$ cat src/rtl/fd_ctrl_pkg.sv
// Shared types and constants for the divider-sharing arbiter.
package fd_ctrl_pkg;

  // Controller states: wait for a request, launch the divider, wait for it, hand out the result.
  typedef enum logic [1:0] {
    IDLE  = 2'd0,
    ISSUE = 2'd1,
    BUSY  = 2'd2,
    RESP  = 2'd3
  } fd_state_t;

  // Response status codes.
  localparam logic [1:0] ST_OK = 2'b00;  // divider produced the result
  localparam logic [1:0] ST_DZ = 2'b01;  // divisor was zero, divider not used
  localparam logic [1:0] ST_TO = 2'b10;  // divider never answered

endpackage

$ cat src/rtl/fd_rr_picker.sv
// Combinational round-robin picker: first set request at or after ptr, wrapping around.
module fd_rr_picker #(
  parameter int  N_REQ = 4,
  localparam int ID_W  = $clog2(N_REQ)
) (
  input  logic [N_REQ-1:0] req,
  input  logic [ID_W-1:0]  ptr,
  output logic [N_REQ-1:0] grant,
  output logic [ID_W-1:0]  idx,
  output logic             any
);

  logic [N_REQ-1:0] upper_req;
  logic [N_REQ-1:0] search_req;

  // Requests at or above the pointer get priority; only if none exist do we wrap to the bottom.
  genvar gi;
  generate
    for (gi = 0; gi < N_REQ; gi++) begin : g_upper
      assign upper_req[gi] = req[gi] & (ID_W'(gi) >= ptr);
    end
  endgenerate

  assign search_req = (|upper_req) ? upper_req : req;
  assign any        = |req;

  // Lowest set bit of the search vector is the winner.
  always_comb begin
    idx = '0;
    for (int i = N_REQ - 1; i >= 0; i--) begin
      if (search_req[i]) idx = ID_W'(i);
    end
  end

  generate
    for (gi = 0; gi < N_REQ; gi++) begin : g_grant
      assign grant[gi] = any && (idx == ID_W'(gi));
    end
  endgenerate

endmodule

$ cat src/rtl/fd_div_arbiter.sv
// Shares one divider between N_REQ requesters: round-robin grant, single job in flight,
// watchdog on the divider, tagged result returned over a valid/ready port.
module fd_div_arbiter
  import fd_ctrl_pkg::*;
#(
  parameter int  WIDTH   = 16,
  parameter int  N_REQ   = 4,
  parameter int  TIMEOUT = 64,
  localparam int ID_W    = $clog2(N_REQ),
  localparam int WD_W    = $clog2(TIMEOUT + 1)
) (
  input  logic               clk,
  input  logic               rst_n,
  input  logic [N_REQ-1:0]   req_valid,
  output logic [N_REQ-1:0]   req_ready,
  input  logic [N_REQ*WIDTH-1:0] req_dividend,
  input  logic [N_REQ*WIDTH-1:0] req_divisor,
  output logic               rsp_valid,
  input  logic               rsp_ready,
  output logic [ID_W-1:0]    rsp_id,
  output logic [WIDTH-1:0]   rsp_quotient,
  output logic [WIDTH-1:0]   rsp_remainder,
  output logic [1:0]         rsp_status,
  output logic               div_start,
  output logic [WIDTH-1:0]   div_dividend,
  output logic [WIDTH-1:0]   div_divisor,
  input  logic               div_done,
  input  logic [WIDTH-1:0]   div_quotient,
  input  logic [WIDTH-1:0]   div_remainder
);

  fd_state_t        state_reg, state_next;
  logic [ID_W-1:0]  ptr_reg;
  logic [WD_W-1:0]  wd_reg;
  logic [ID_W-1:0]  rsp_id_reg;
  logic [WIDTH-1:0] rsp_quotient_reg;
  logic [WIDTH-1:0] rsp_remainder_reg;
  logic [1:0]       rsp_status_reg;
  logic [WIDTH-1:0] div_dividend_reg;
  logic [WIDTH-1:0] div_divisor_reg;

  logic [N_REQ-1:0] pick_grant;
  logic [ID_W-1:0]  pick_idx;
  logic             pick_any;
  logic [WIDTH-1:0] pick_dividend;
  logic [WIDTH-1:0] pick_divisor;
  logic             transfer;
  logic             wd_expired;

  fd_rr_picker #(.N_REQ(N_REQ)) u_picker (
    .req   (req_valid),
    .ptr   (ptr_reg),
    .grant (pick_grant),
    .idx   (pick_idx),
    .any   (pick_any)
  );

  assign pick_dividend = req_dividend[int'(pick_idx) * WIDTH +: WIDTH];
  assign pick_divisor  = req_divisor[int'(pick_idx) * WIDTH +: WIDTH];

  // Grants are only offered while idle and out of reset, so a requester never sees a phantom handshake.
  assign req_ready  = (rst_n && state_reg == IDLE) ? pick_grant : '0;
  assign transfer   = (state_reg == IDLE) && pick_any;
  // Last permitted BUSY cycle: watchdog has counted TIMEOUT-1 cycles already.
  assign wd_expired = (wd_reg == WD_W'(TIMEOUT - 1));

  assign rsp_valid     = (state_reg == RESP);
  assign rsp_id        = rsp_id_reg;
  assign rsp_quotient  = rsp_quotient_reg;
  assign rsp_remainder = rsp_remainder_reg;
  assign rsp_status    = rsp_status_reg;
  assign div_start     = (state_reg == ISSUE);
  assign div_dividend  = div_dividend_reg;
  assign div_divisor   = div_divisor_reg;

  // Next-state selection; a zero divisor bypasses the divider entirely.
  always_comb begin
    state_next = state_reg;
    case (state_reg)
      IDLE:    if (transfer) state_next = (pick_divisor == '0) ? RESP : ISSUE;
      ISSUE:   state_next = BUSY;
      BUSY:    if (div_done || wd_expired) state_next = RESP;
      RESP:    if (rsp_ready) state_next = IDLE;
      default: state_next = IDLE;
    endcase
  end

  // State, pointer, watchdog and the operand/result registers.
  always_ff @(posedge clk) begin
    if (!rst_n) begin
      state_reg         <= IDLE;
      ptr_reg           <= '0;
      wd_reg            <= '0;
      rsp_id_reg        <= '0;
      rsp_quotient_reg  <= '0;
      rsp_remainder_reg <= '0;
      rsp_status_reg    <= ST_OK;
      div_dividend_reg  <= '0;
      div_divisor_reg   <= '0;
    end else begin
      state_reg <= state_next;
      case (state_reg)
        IDLE: begin
          if (transfer) begin
            rsp_id_reg       <= pick_idx;
            div_dividend_reg <= pick_dividend;
            div_divisor_reg  <= pick_divisor;
            if (pick_divisor == '0) begin
              rsp_quotient_reg  <= '1;
              rsp_remainder_reg <= pick_dividend;
              rsp_status_reg    <= ST_DZ;
            end
          end
        end
        ISSUE: wd_reg <= '0;
        BUSY: begin
          wd_reg <= wd_reg + WD_W'(1);
          // A done arriving on the timeout cycle still counts as success.
          if (div_done) begin
            rsp_quotient_reg  <= div_quotient;
            rsp_remainder_reg <= div_remainder;
            rsp_status_reg    <= ST_OK;
          end else if (wd_expired) begin
            rsp_quotient_reg  <= '0;
            rsp_remainder_reg <= '0;
            rsp_status_reg    <= ST_TO;
          end
        end
        RESP: begin
          if (rsp_ready) begin
            ptr_reg <= (rsp_id_reg == ID_W'(N_REQ - 1)) ? '0 : rsp_id_reg + ID_W'(1);
          end
        end
        default: ;
      endcase
    end
  end

endmodule

$ cat config.mk
export PLATFORM = asap7
export DESIGN_NAME = fd_div_arbiter
export DESIGN_NICKNAME = d
export VERILOG_FILES = /design/src/rtl/fd_ctrl_pkg.sv /design/src/rtl/fd_rr_picker.sv /design/src/rtl/fd_div_arbiter.sv
export SDC_FILE = /design/constraint.sdc
export NUM_CORES = 1
export LEC_CHECK = 0
export BUFFER_PORTS_ARGS = -buffer_cell BUFx2_ASAP7_75t_R
export CAP_MARGIN = 10
export CORE_MARGIN = 1
export CORE_UTILIZATION = 53
export CORNER = BC
export DETAILED_ROUTE_END_ITERATION = 16
export PLACE_DENSITY = 0.81
export RECOVER_POWER = 100
export SLEW_MARGIN = 20
export SYNTH_ARGS = -nofsm -noshare
export SYNTH_HDL_FRONTEND = slang
export SYNTH_HIERARCHICAL = 1
export SYNTH_MINIMUM_KEEP_SIZE = 0
export SYNTH_SLANG_ARGS = --single-unit
$ cat constraint.sdc
# times in ps, capacitances in fF
create_clock -name clk -period 402 [get_ports clk]
set_clock_uncertainty 15 [all_clocks]
set_input_delay 60.3 -clock clk [delete_from_list [all_inputs] [get_ports clk]]
set_output_delay 60.3 -clock clk [all_outputs]
set_load 2 [all_outputs]
# Word level (Yosys, flattened, before mapping)
# Cells that the tools add are included.
# word_totals
register_bits	79
inputBits	168
out_inout_bits	74
wordCells	77
# op_classes
magnitude_cmp	3
bitwise_logic	3
muxes	27
shift	2
eq_ne	13
reduce_logical	18
n_addsub	2
# ops
op	n
indexed part select 64 x 7 -> 16 bit	2
two-way mux 16 bit	7
one-hot mux 16 bit (2 select lines)	2
two-way mux 2 bit	13
logical NOT 16 bit	1
one-hot mux 7 bit (2 select lines)	1
== test 2 bit, second input constant	5
one-hot mux 2 bit (4 select lines)	1
OR reduction 4 bit	2
adder 7 x 1 -> 7 bit, second input constant	1
== test 7 x 6 -> 1 bit, second input constant	1
logical AND 1 bit	6
== test 2 x 1 -> 1 bit, second input constant	2
greater-or-equal comparator 1 x 2 -> 1 bit, first input constant	2
logical NOT 2 bit	2
two-way mux 4 bit	1
!= test 2 x 1 -> 1 bit, second input constant	2
!= test 2 bit, second input constant	2
one-hot mux 2 bit (2 select lines)	1
AND reduction 2 bit	2
AND reduction 4 bit	1
nonzero test 2 bit	2
AND 1 bit	3
two-way mux 3 bit	1
other kinds (5)	5

# Depth between registers and ports, before layout
# Gate-level depths: netlist of the first run.
# depth
word_depth	12
mapped_depth	16

# Hierarchy
# Netlist of the first run, hierarchy kept.
# modules_own_cells
mod	cells_each	area_per_inst_um2	instances
fd_div_arbiter	764	86.911	1
fd_rr_picker	33	3.703	1

# Least setup slack after synthesis of the first run
# No wires, ideal clock.
# synth_path
path_type	input to register
from	input req_valid[0]
to	register rsp_quotient_reg[10], in the netlist rsp_quotient[10]
arrival_time_ps	305.1
stages	13
path_buffers	5
path_slack_ps	66.8
required_time_ps	371.9
cell_sequence	BUFx12f INVx1 OR3x1 OA211x2 BUFx6f BUFx2 AO211x2 AOI22x1 AND5x2 AO21x1 BUFx3 BUFx3 OA21x2
# synth_via
elab_chain_len	10
word_cells_on_any_way	13
classes_between	eq/ne (2); shift (1); mux (4); bitwise (1); reduce/logical (5)
# synth_lines
element	line_no	rtl
start, declared	fd_div_arbiter.sv:14	input logic [N_REQ-1:0] req_valid,
AND 1 bit	fd_rr_picker.sv:20	assign upper_req[gi] = req[gi] & (ID_W'(gi) >= ptr);
OR reduction 4 bit	fd_rr_picker.sv:24	assign search_req = (|upper_req) ? upper_req : req;
two-way mux 3 bit *	fd_rr_picker.sv:24	
two-way mux 2 bit (2 in a row)	fd_rr_picker.sv:31	if (search_req[i]) idx = ID_W'(i);
two-way mux 2 bit *	fd_rr_picker.sv:31	
named net pick_idx[0]	fd_div_arbiter.sv:43	logic [ID_W-1:0] pick_idx;
indexed part select 64 x 7 -> 16 bit *	fd_div_arbiter.sv:59	assign pick_divisor = req_divisor[int'(pick_idx) * WIDTH +: WIDTH];
logical NOT 16 bit *	fd_div_arbiter.sv:108	if (pick_divisor == '0) begin
!= test 2 x 1 -> 1 bit (no source line) *	--	
AND reduction 4 bit (no source line) *	--	
end signal, assigned	fd_div_arbiter.sv:120	rsp_quotient_reg <= div_quotient;
end, declared	fd_div_arbiter.sv:36	logic [WIDTH-1:0] rsp_quotient_reg;
# The timed path passes the listed nets; every way through them passes the cells marked *.
# A chain may end at the register's enable or synchronous reset.

# Final worst setup path of the first run
# layout_path
from	register ptr_reg[1]
to	register rsp_remainder_reg[8], in the netlist rsp_remainder[8]
# layout_via
elab_chain_len	11
word_cells_on_any_way	19
classes_between	order compare (3); eq/ne (1); shift (2); mux (7); bitwise (3); reduce/logical (3)
# layout_lines
element	line_no	rtl
start, declared	fd_div_arbiter.sv:33	logic [ID_W-1:0] ptr_reg;
start signal, assigned	fd_div_arbiter.sv:131	ptr_reg <= (rsp_id_reg == ID_W'(N_REQ - 1)) ? '0 : rsp_id_reg + ID_W'(1);
greater-or-equal comparator 1 x 2 -> 1 bit / greater-or-equal comparator 2 bit (equally long branches)	fd_rr_picker.sv:20	
AND 1 bit	fd_rr_picker.sv:20	
OR reduction 4 bit	fd_rr_picker.sv:24	
two-way mux 3 bit *	fd_rr_picker.sv:24	
two-way mux 2 bit (2 in a row)	fd_rr_picker.sv:31	
two-way mux 2 bit *	fd_rr_picker.sv:31	
named net pick_idx[0]	fd_div_arbiter.sv:43	
indexed part select 64 x 7 -> 16 bit (on tied branches)	fd_div_arbiter.sv:59, fd_div_arbiter.sv:58	
logical NOT 16 bit / two-way mux 16 bit (equally long branches)	fd_div_arbiter.sv:108	
!= test 2 x 1 -> 1 bit (no source line) / two-way mux 16 bit (equally long branches)	--	
AND reduction 4 bit (no source line) / one-hot mux 16 bit (2 select lines) (equally long branches)	--	
end signal, assigned	fd_div_arbiter.sv:110	rsp_remainder_reg <= pick_dividend;
end signal, assigned	fd_div_arbiter.sv:121	rsp_remainder_reg <= div_remainder;
end, declared	fd_div_arbiter.sv:37	logic [WIDTH-1:0] rsp_remainder_reg;
# The timed path passes the listed nets; every way through them passes the cells marked *. The select of a mux whose other input is x is not followed.

==> flow_summary.yaml, run 1 <==
die:
  start_util: 0.537
  die-area_um2: 227
  die_x_um: 15.1
  placementRows: 48
  ioPinCount: 242
  die_y_um: 15.1
  core_area_um2: 169
route:
  routed-wl-m3_um: 970
  drt_drc_violations_left: 0
  wl_m2_um: 776
  vias: 7895
  drtIter0Drc: 195
  drt-total-wl_um: 2200
  drtAntennaViolNets: 0
  via_per_inst: 7.19
  wl_m4_um: 348
  wl_per_cell_um: 2.00
  drt-pass1-iter-count: 4
sta:
  min_period_ps: 383
  timing.fmax_mhz: 2610
  worstMarginPinSlew_ps: 176
  rsz0062_at_grt: "no"
  fin_tns_setup_ps: 0
  finalHoldViolCount: 0
  report.final.slew_viol_count: 0
  finalCritPeriodShare: 0.953
  slew_headroom: 0.451
  finalSetupViolCount: 0
clock_network:
  clk_path_buf_depth: 2
  cts_root_buf: "BUFx4"
  cts_resized: 0
  cts_buffers: 9
  postCtsSetupBuffers: 0
  postCtsHoldBufs: 0
  clk_pin_slew_ps: 21
  cts_sinks: 79
  cts_max_level: 3
  cts_tree: "built"
  clock_latency_ps: 49
layout:
  fillers: 928
  final_cells: 1098
  syn_to_final_growth_pct: 20.0
  fin_nets: 1165
  layout.cells.most_common: "BUFx2"
  n_antenna_cell: 0
  drive_above_1_share: 0.453
  final_cell_mix: "250 x BUFx2, 139 x INVx1, 79 x DFFHQNx1"
job:
  drv_cap: 0
power:
  total_power_uw: 1030
  switchingPower_uw: 341
  powerDensity_mw_per_mm2: 9440
  p_comb_frac: 0.396
  clock_power_share: 0.250
  swShare: 0.332
  seqPwrFrac: 0.354
  p_int_uw: 685
  p_leak_uw: 0.0675
  ir_drop_mv: 3.09
setup_path:
  cp_cell_sequence: "INVx1, BUFx2, NAND2x1, AO21x1, OA211x2, INVx3, AO211x2, AO22x1, OR4x1, OA21x2, OR3x1"
  worstPathRequired_ps: 433
  cp.buffers_inverters: 3
  critPathTopFamily: "compound AO/OA/AOI/OAI gates"
  reg2regPathDepth: 11
  start_kind: "flop"
  path_max_fanout: 32
  rrSetupSlack_ps: 19
  slowest_delay_ps: 61
  critPathKind: "reg -> reg"
  slowest_stage: "OR4x1"
  crit-reg2reg-launch: "ptr_reg[1]$_SDFFE_PN0P_"
  rr_endpoint: "rsp_remainder[8]$_SDFFE_PN0P_"
  critPathArrivalTime_ps: 415
  cp-end-kind: "flop"
synthesis:
  ys_seq_area_frac: 0.254
  syn_area_um2: 90.6
  yosys_warnings: 33
  synth_flop_cell: "DFFHQNx1"
  synth_top_area_frac: 0.254
  ys_ff_latch: 79
  synthCells: 797
  synth_area_leaders: "DFFHQNx1 25%, OA211x2 8.1%, AO211x2 7.7%, NAND2x1 7.3%, INVx1 6.7%"
  syn_avg_cell_area_um2: 0.114
  synth_cell_types: 39
  synthArstFlopShare: 0
  synth_largest_area_cell: "DFFHQNx1"
  synthesis.nets: 965
worst_hold_path:
  hold_depth: 3
  hold_class: "in -> reg"
  whs_endpoint: "state_reg[0]$_SDFFE_PN0P_"
  min_from: "rsp_ready"
global_routing:
  grt_pass1_vias: 7296
  grt_pass1_wl_um: 3450
  grt-ovfl-total: 0
  track_usage: 0.116
  grt_max_degree: 65
status:
  status: "completed"
placed_design:
  port_buffers: 241
  hpwl_um: 1680
  gp_congestion: 0.572
  dp.cells: 1082
==> power groups by stage <==
stage | logic, uW | clock network [uW] | registers [uW]
detailed placement | 405 | 0 | 375
finish | 406 | 257 | 363
global placement | 404 | 0 | 375
global route | 423 | 266 | 365
CTS | 406 | 257 | 364
floorplan | 316 | 0 | 372
==> worst register-to-register path, stage by stage, from the launching register on <==
cell and delay (ps):
DFFHQNx1 38, INVx1 20, BUFx2 30, NAND2x1 14, AO21x1 13, OA211x2 39, INVx3 40, AO211x2 34
AO22x1 21, OR4x1 61, OA21x2 38, OR3x1 20
==> metrics by stage <==
stage	hold slack, ps	setup slack (ps)	area, um2	util
after detailed placement	28.4	17.6	107	0.632
after global routing	18.9	10.0	109	0.644
after CTS	19.9	27.9	109	0.646
after global placement	27.5	21.5	107	0.632
after floorplan	25.8	66.8	90.6	-
final	20.2	18.8	109	0.644
==> synthesized netlist by cell type (all sizes together) (2+ instances only) <==
cell,n
AOI221,2
BUF,67
OAI21,2
OA211,63
DFFHQN,79
NOR2,5
OR5,2
AOI22,7
INV,142
OR3,69
NAND2,77
AND2,39
OA21,39
AND4,20
AO21,44
AND3,36
AND5,3
AO211,30
AO22,8
AOI21,35
OR2,2
OR4,3
AO32,17
==> per-layer routing <==
layer,global-route usage,vias up,part of all wire
M2,0.260,4011,0.35
M4,0.0599,125,0.16
M5,0.0384,0,0.046
M1,-,3153,-
M3,0.212,606,0.44
M6,0,0,0
M7,0,-,0
==> final cells by class <==
class,instances,area (um2),share of cell area
Multi-Input combinational cell,509,55.2,0.508
Sequential cell,79,23.0,0.212
Timing Repair Buffer,256,19.0,0.174
Inverter,142,6.37,0.0586
Tap cell,96,2.80,0.0258
Clock buffer,14,2.17,0.0200
Clock inverter,2,0.175,0.00161
==> cells by family after synthesis <==
group | count (synthesis) | synth area share
and+or+nand+nor | 256 | 0.258
AOI/OAI and AO/OA | 251 | 0.348
buffers and inverters | 209 | 0.136
xor gates and xnor gates | 2 | 0.00354
DFF | 79 | 0.254
==> how the worst max path moves through the flow <==
stage | start | endpoint | slack [ps] | depth (start not counted)
2_1_floorplan | req_valid[0] | rsp_quotient[10]$_SDFFE_PN0P_ | 67 | 13
3_3_place_gp | req_valid[0] | rsp_remainder[12]$_SDFFE_PN0P_ | 22 | 11
3_5_place_dp | req_valid[0] | rsp_remainder[15]$_SDFFE_PN0P_ | 18 | 11
4_1_cts | ptr_reg[1]$_SDFFE_PN0P_ | rsp_remainder[8]$_SDFFE_PN0P_ | 28 | 11
5_1_grt | ptr_reg[1]$_SDFFE_PN0P_ | rsp_remainder[8]$_SDFFE_PN0P_ | 10 | 11
6_report | ptr_reg[1]$_SDFFE_PN0P_ | rsp_remainder[8]$_SDFFE_PN0P_ | 19 | 11
No activity file was read; power rests on OpenSTA's default activity.
==> run 2: changes to the inputs <==
Settings changed: PLACE_DENSITY 0.81 to 0.92.
==> flow_summary.yaml, run 2 (synthesized netlist as in run 1, its figures left out) <==
layout:
  final_cell_mix: "249 x BUFx2, 139 x INVx1, 79 x DFFHQNx1"
  layout.cells.most_common: "BUFx2"
  fin_nets: 1166
  syn_to_final_growth_pct: 19.5
  n_antenna_cell: 0
  drive_above_1_share: 0.455
  final_cells: 1099
  fin_area_um2: 108
global_routing:
  m2_usage: 0.243
  grt_pass1_vias: 7354
  grt_pass1_wl_um: 3450
  grt-ovfl-total: 0
  busiest_layer: "M2"
  track_usage: 0.116
  m3_usage: 0.225
  grt_max_degree: 49
  grt_use_m4: 0.0572
setup_path:
  critPathArrivalTime_ps: 417
  critPathTopFamily: "compound AO/OA/AOI/OAI gates"
  worstPathRequired_ps: 433
  path_max_fanout: 32
  start_kind: "flop"
  cp-end-kind: "flop"
  slowest_delay_ps: 49
  cp_common_cell: "AO21x1"
  slowest_stage: "OA211x2"
  critPathKind: "reg -> reg"
  cp_cell_sequence: "INVx1, BUFx2, NAND2x1, AO21x1, OA211x2, INVx3, OA211x2, AO21x1, AND5x2, AO21x1, BUFx2, AO32x1"
  cp.buffers_inverters: 4
sta:
  report.final.slew_viol_count: 0
  finalHoldViolCount: 0
  fin_tns_setup_ps: 0
  slew_headroom: 0.452
  rsz0062_at_grt: "no"
  finalSetupViolCount: 0
  worst_slack_ps: 16.1
  hold_ws_ps: 20.0
  min_period_ps: 386
  worstMarginPinSlew_ps: 175
  finalCritPeriodShare: 0.960
  timing.fmax_mhz: 2590
placed_design:
  dp.cells: 1083
  port_buffers: 241
  gp_congestion: 0.600
  hpwl_um: 1740
  pre_cts_slack_ps: 21.3
  placed_area_um2: 107
route:
  drtIter0Drc: 251
  drt-total-wl_um: 2230
  drt-pass1-iter-count: 4
  wl_m2_um: 733
  drtAntennaViolNets: 0
  routed-wl-m3_um: 1040
  wl_per_cell_um: 2.03
  via_per_inst: 7.22
  drt_drc_violations_left: 0
  wl_m4_um: 344
  vias: 7936
power:
  switchingPower_uw: 343
  p_int_uw: 631
  clock_power_share: 0.208
  seqPwrFrac: 0.373
  powerDensity_mw_per_mm2: 8990
  ir_drop_mv: 2.31
  p_leak_uw: 0.0669
  swShare: 0.352
  p_comb_frac: 0.419
clock_network:
  clk_path_buf_depth: 2
  cts_resized: 0
  cts_sinks: 79
  postCtsSetupBuffers: 0
  cts_root_buf: "BUFx4"
  clock_latency_ps: 48
  clk_pin_slew_ps: 19
  postCtsHoldBufs: 0
  cts_max_level: 3
  cts_tree: "built"
  cts_buffers: 9
die:
  die-area_um2: 227
  ioPinCount: 242
  die_x_um: 15.1
  core_area_um2: 169
  placementRows: 48
  start_util: 0.537
  die_y_um: 15.1
job:
  drv_cap: 0
worst_hold_path:
  hold_class: "in -> reg"
status:
  status: "completed"
-- run 2: cell count changes in the layout (fill, tap and decap cells not counted) --
cell,previous run,this run
NAND2x2,0,1
INVx6,0,1
BUFx4f,0,2
BUFx2,250,249
NAND2x1,77,76
BUFx3,5,6
BUFx24,2,0
-- run 2: worst paths after layout --
kind | from | endpoint | slack, ps | cells after the start
worst min register to register | rsp_status[1]$_SDFFE_PN0P_ | rsp_status[1]$_SDFFE_PN0P_ | 28 | 1
worst min-delay path | rsp_ready | state_reg[0]$_SDFFE_PN0P_ | 20 | 3
worst max register to register | ptr_reg[1]$_SDFFE_PN0P_ | rsp_status[0]$_SDFFE_PN0P_ | 16 | 12
worst max-delay path | ptr_reg[1]$_SDFFE_PN0P_ | rsp_status[0]$_SDFFE_PN0P_ | 16 | 12
-- run 2: power by group through the flow --
stage	sequential [uW]	clock (uW)	combinational, uW
2_1_floorplan	372	0	316
3_3_place_gp	374	0	402
3_5_place_dp	375	0	406
4_1_cts	363	204	407
5_1_grt	365	213	424
6_report	363	203	408
-- run 2: layout make-up --
class / instances / area (um2)
clock inverters: 3 / 0.292
clock buffers: 13 / 1.46
flip-flops and latches: 79 / 23.0
well taps: 96 / 2.80
repair buffers: 257 / 19.0
multi-input cells: 509 / 55.2
fillers: 849 / 60.4
inverters: 142 / 6.37
-- run 2: worst min-delay path: stages --
cell and delay (ps):
BUFx2 13, OR3x1 15, AOI21x1 7
-- run 2: through the flow --
step,util,total power (uW)
global route,0.642,1000
CTS,0.643,975
floorplan,-,688
detailed placement,0.632,781
finish,0.642,974
global placement,0.632,777
-- run 2: per-layer routing --
| layer | part of all wire | vias to the layer above |
|---|---|---|
| M1 | - | 3155 |
| M6 | 0 | 0 |
| M7 | 0 | - |
| M2 | 0.33 | 3978 |
| M5 | 0.052 | 0 |
| M4 | 0.15 | 131 |
| M3 | 0.46 | 672 |
==> run 3: changes to the inputs <==
Settings changed: CORE_UTILIZATION 53 to 48, PLACE_DENSITY 0.92 to 0.88.
Clock period 402 ps to 310 ps, I/O delays scaled along.
==> flow_summary.yaml, run 3 (synthesized netlist as in run 1, its figures left out) <==
setup_path:
  slowest_delay_ps: 43
  slowest_stage: "OR5x2"
  rr_endpoint: "rsp_remainder[11]$_SDFFE_PN0P_"
  rrSetupSlack_ps: -3
  critPathKind: "reg -> reg"
  path_max_fanout: 8
  cp_cell_sequence: "INVx3, AO21x1, AO21x1, AOI22x1, BUFx6f, BUFx6f, AND2x4, AO211x2, AO22x2, OR5x2, BUFx6f, OA21x2, OR3x1"
  worstPathRequired_ps: 342
  crit-reg2reg-launch: "ptr_reg[1]$_SDFFE_PN0P_"
  cp_common_cell: "BUFx6f"
  reg2regPathDepth: 13
  critPathTopFamily: "compound AO/OA/AOI/OAI gates"
  cp.buffers_inverters: 4
  start_kind: "flop"
  critPathArrivalTime_ps: 345
  cp-end-kind: "flop"
layout:
  layout.cells.most_common: "BUFx2"
  syn_to_final_growth_pct: 26.1
  final_cells: 1141
  fin_nets: 1204
  fillers: 911
  final_cell_mix: "247 x BUFx2, 138 x INVx1, 79 x DFFHQNx1"
  multiInputGateArea_um2: 55.5
  fin_area_um2: 114
  n_antenna_cell: 0
  seq_area_um2: 23.0
  fin_util: 0.620
  drive_above_1_share: 0.478
placed_design:
  dp.cells: 1112
  placed_area_um2: 110
  port_buffers: 241
  hpwl_um: 1760
  gp_congestion: 0.559
  pre_cts_slack_ps: -11.8
sta:
  worst_slack_ps: -3.39
  timing.fmax_mhz: 3190
  rsz0062_at_grt: "yes"
  worstMarginPinSlew_ps: 127
  report.final.slew_viol_count: 0
  finalSetupViolCount: 16
  slew_headroom: 0.602
  finalHoldViolCount: 0
  finalCritPeriodShare: 1.01
  min_period_ps: 313
worst_hold_path:
  hold_depth: 3
  min_from: "rsp_ready"
  whs_endpoint: "state_reg[0]$_SDFFE_PN0P_"
  hold_class: "in -> reg"
die:
  die_y_um: 15.7
  placementRows: 50
  ioPinCount: 242
  core_area_um2: 184
  die-area_um2: 248
  start_util: 0.491
  die_x_um: 15.7
clock_network:
  cts_root_buf: "BUFx4"
  clock_latency_ps: 48
  clk_path_buf_depth: 2
  clk_pin_slew_ps: 20
  cts_buffers: 9
  cts_max_level: 3
  cts_sinks: 79
  cts_tree: "built"
global_routing:
  grt-ovfl-total: 0
  grt_pass1_wl_um: 3530
  busiest_layer: "M2"
  track_usage: 0.108
  grt_use_m4: 0.0436
  m3_usage: 0.209
  grt_pass1_vias: 7488
  m2_usage: 0.240
  grt_max_degree: 44
route:
  wl_per_cell_um: 2.07
  drtIter0Drc: 173
  via_per_inst: 7.32
  drt_drc_violations_left: 0
  drtAntennaViolNets: 0
  drt-pass1-iter-count: 4
  drt-total-wl_um: 2370
  vias: 8353
power:
  powerDensity_mw_per_mm2: 12100
  p_leak_uw: 0.0735
  ir_drop_mv: 3.46
status:
  status: "finished with violations"
  violations: "setup timing"
job:
  drv_cap: 0
[run 3: changes by cell type in the layout (fill, tap and decap cells not counted), sizes merged]
cell	change
INV	-1
CKINVDC	+1
BUF	+38
[run 3: how the worst max path moves through the flow]
| stage | from | to | slack, ps | cells past startpoint |
|---|---|---|---|---|
| finish | ptr_reg[1]$_SDFFE_PN0P_ | rsp_remainder[11]$_SDFFE_PN0P_ | -3 | 13 |
| global route | ptr_reg[1]$_SDFFE_PN0P_ | rsp_remainder[11]$_SDFFE_PN0P_ | -8 | 13 |
| CTS | ptr_reg[1]$_SDFFE_PN0P_ | rsp_remainder[11]$_SDFFE_PN0P_ | -0.008 | 13 |
| detailed placement | req_valid[0] | rsp_remainder[1]$_SDFFE_PN0P_ | -12 | 12 |
| global placement | req_valid[0] | rsp_remainder[11]$_SDFFE_PN0P_ | -10 | 12 |
| floorplan | ptr_reg[1]$_SDFFE_PN0P_ | rsp_remainder[10]$_SDFFE_PN0P_ | 0.08 | 15 |
[run 3: repair_timing]
action	CTS	global route
setup buffers	2	5
hold buffers	0	0
cloned	0	6
resized for setup	0	22
setup endpoints to repair	11	32
pin swaps	0	32
[run 3: through the flow]
step | total power [uW] | TNS [ps] | hold WS, ps
2_1_floorplan | 904 | 0 | 25.8
3_3_place_gp | 1030 | -179 | 27.3
3_5_place_dp | 1030 | -202 | 27.2
4_1_cts | 1370 | -0.00835 | 5.17
5_1_grt | 1420 | -106 | 4.44
6_report | 1380 | -32.7 | 5.84
[run 3: worst reg2reg max path, stage by stage (launching register included)]
cell,delay [ps]
DFFHQNx1,42
INVx3,16
AO21x1,16
AO21x1,16
AOI22x1,14
BUFx6f,20
BUFx6f,20
AND2x4,15
AO211x2,19
AO22x2,21
OR5x2,44
BUFx6f,19
OA21x2,19
OR3x1,19
[run 3: area by class of cell]
type / instances / area share
repair inverters: 2 / 0.00153
clock buffers: 15 / 0.0204
well taps: 100 / 0.0255
repair buffers: 293 / 0.206
multi-input cells: 509 / 0.486
inverters: 142 / 0.0586
clock inverters: 1 / 0.00102
flip-flops and latches: 79 / 0.202
[run 3: metal layers]
layer / routed length, um / part of all wire
M2: 789 / 0.33
M6: 0 / 0
M4: 355 / 0.15
M3: 1110 / 0.47
M7: 0 / 0
M5: 113 / 0.048
[run 3: power breakdown]
part           leakage [uW]  internal, uW  switching, uW
Combinational        0.0585           275            292
Clock               0.00214           199            145
Sequential           0.0128           450           19.3
Total                0.0735           924            456
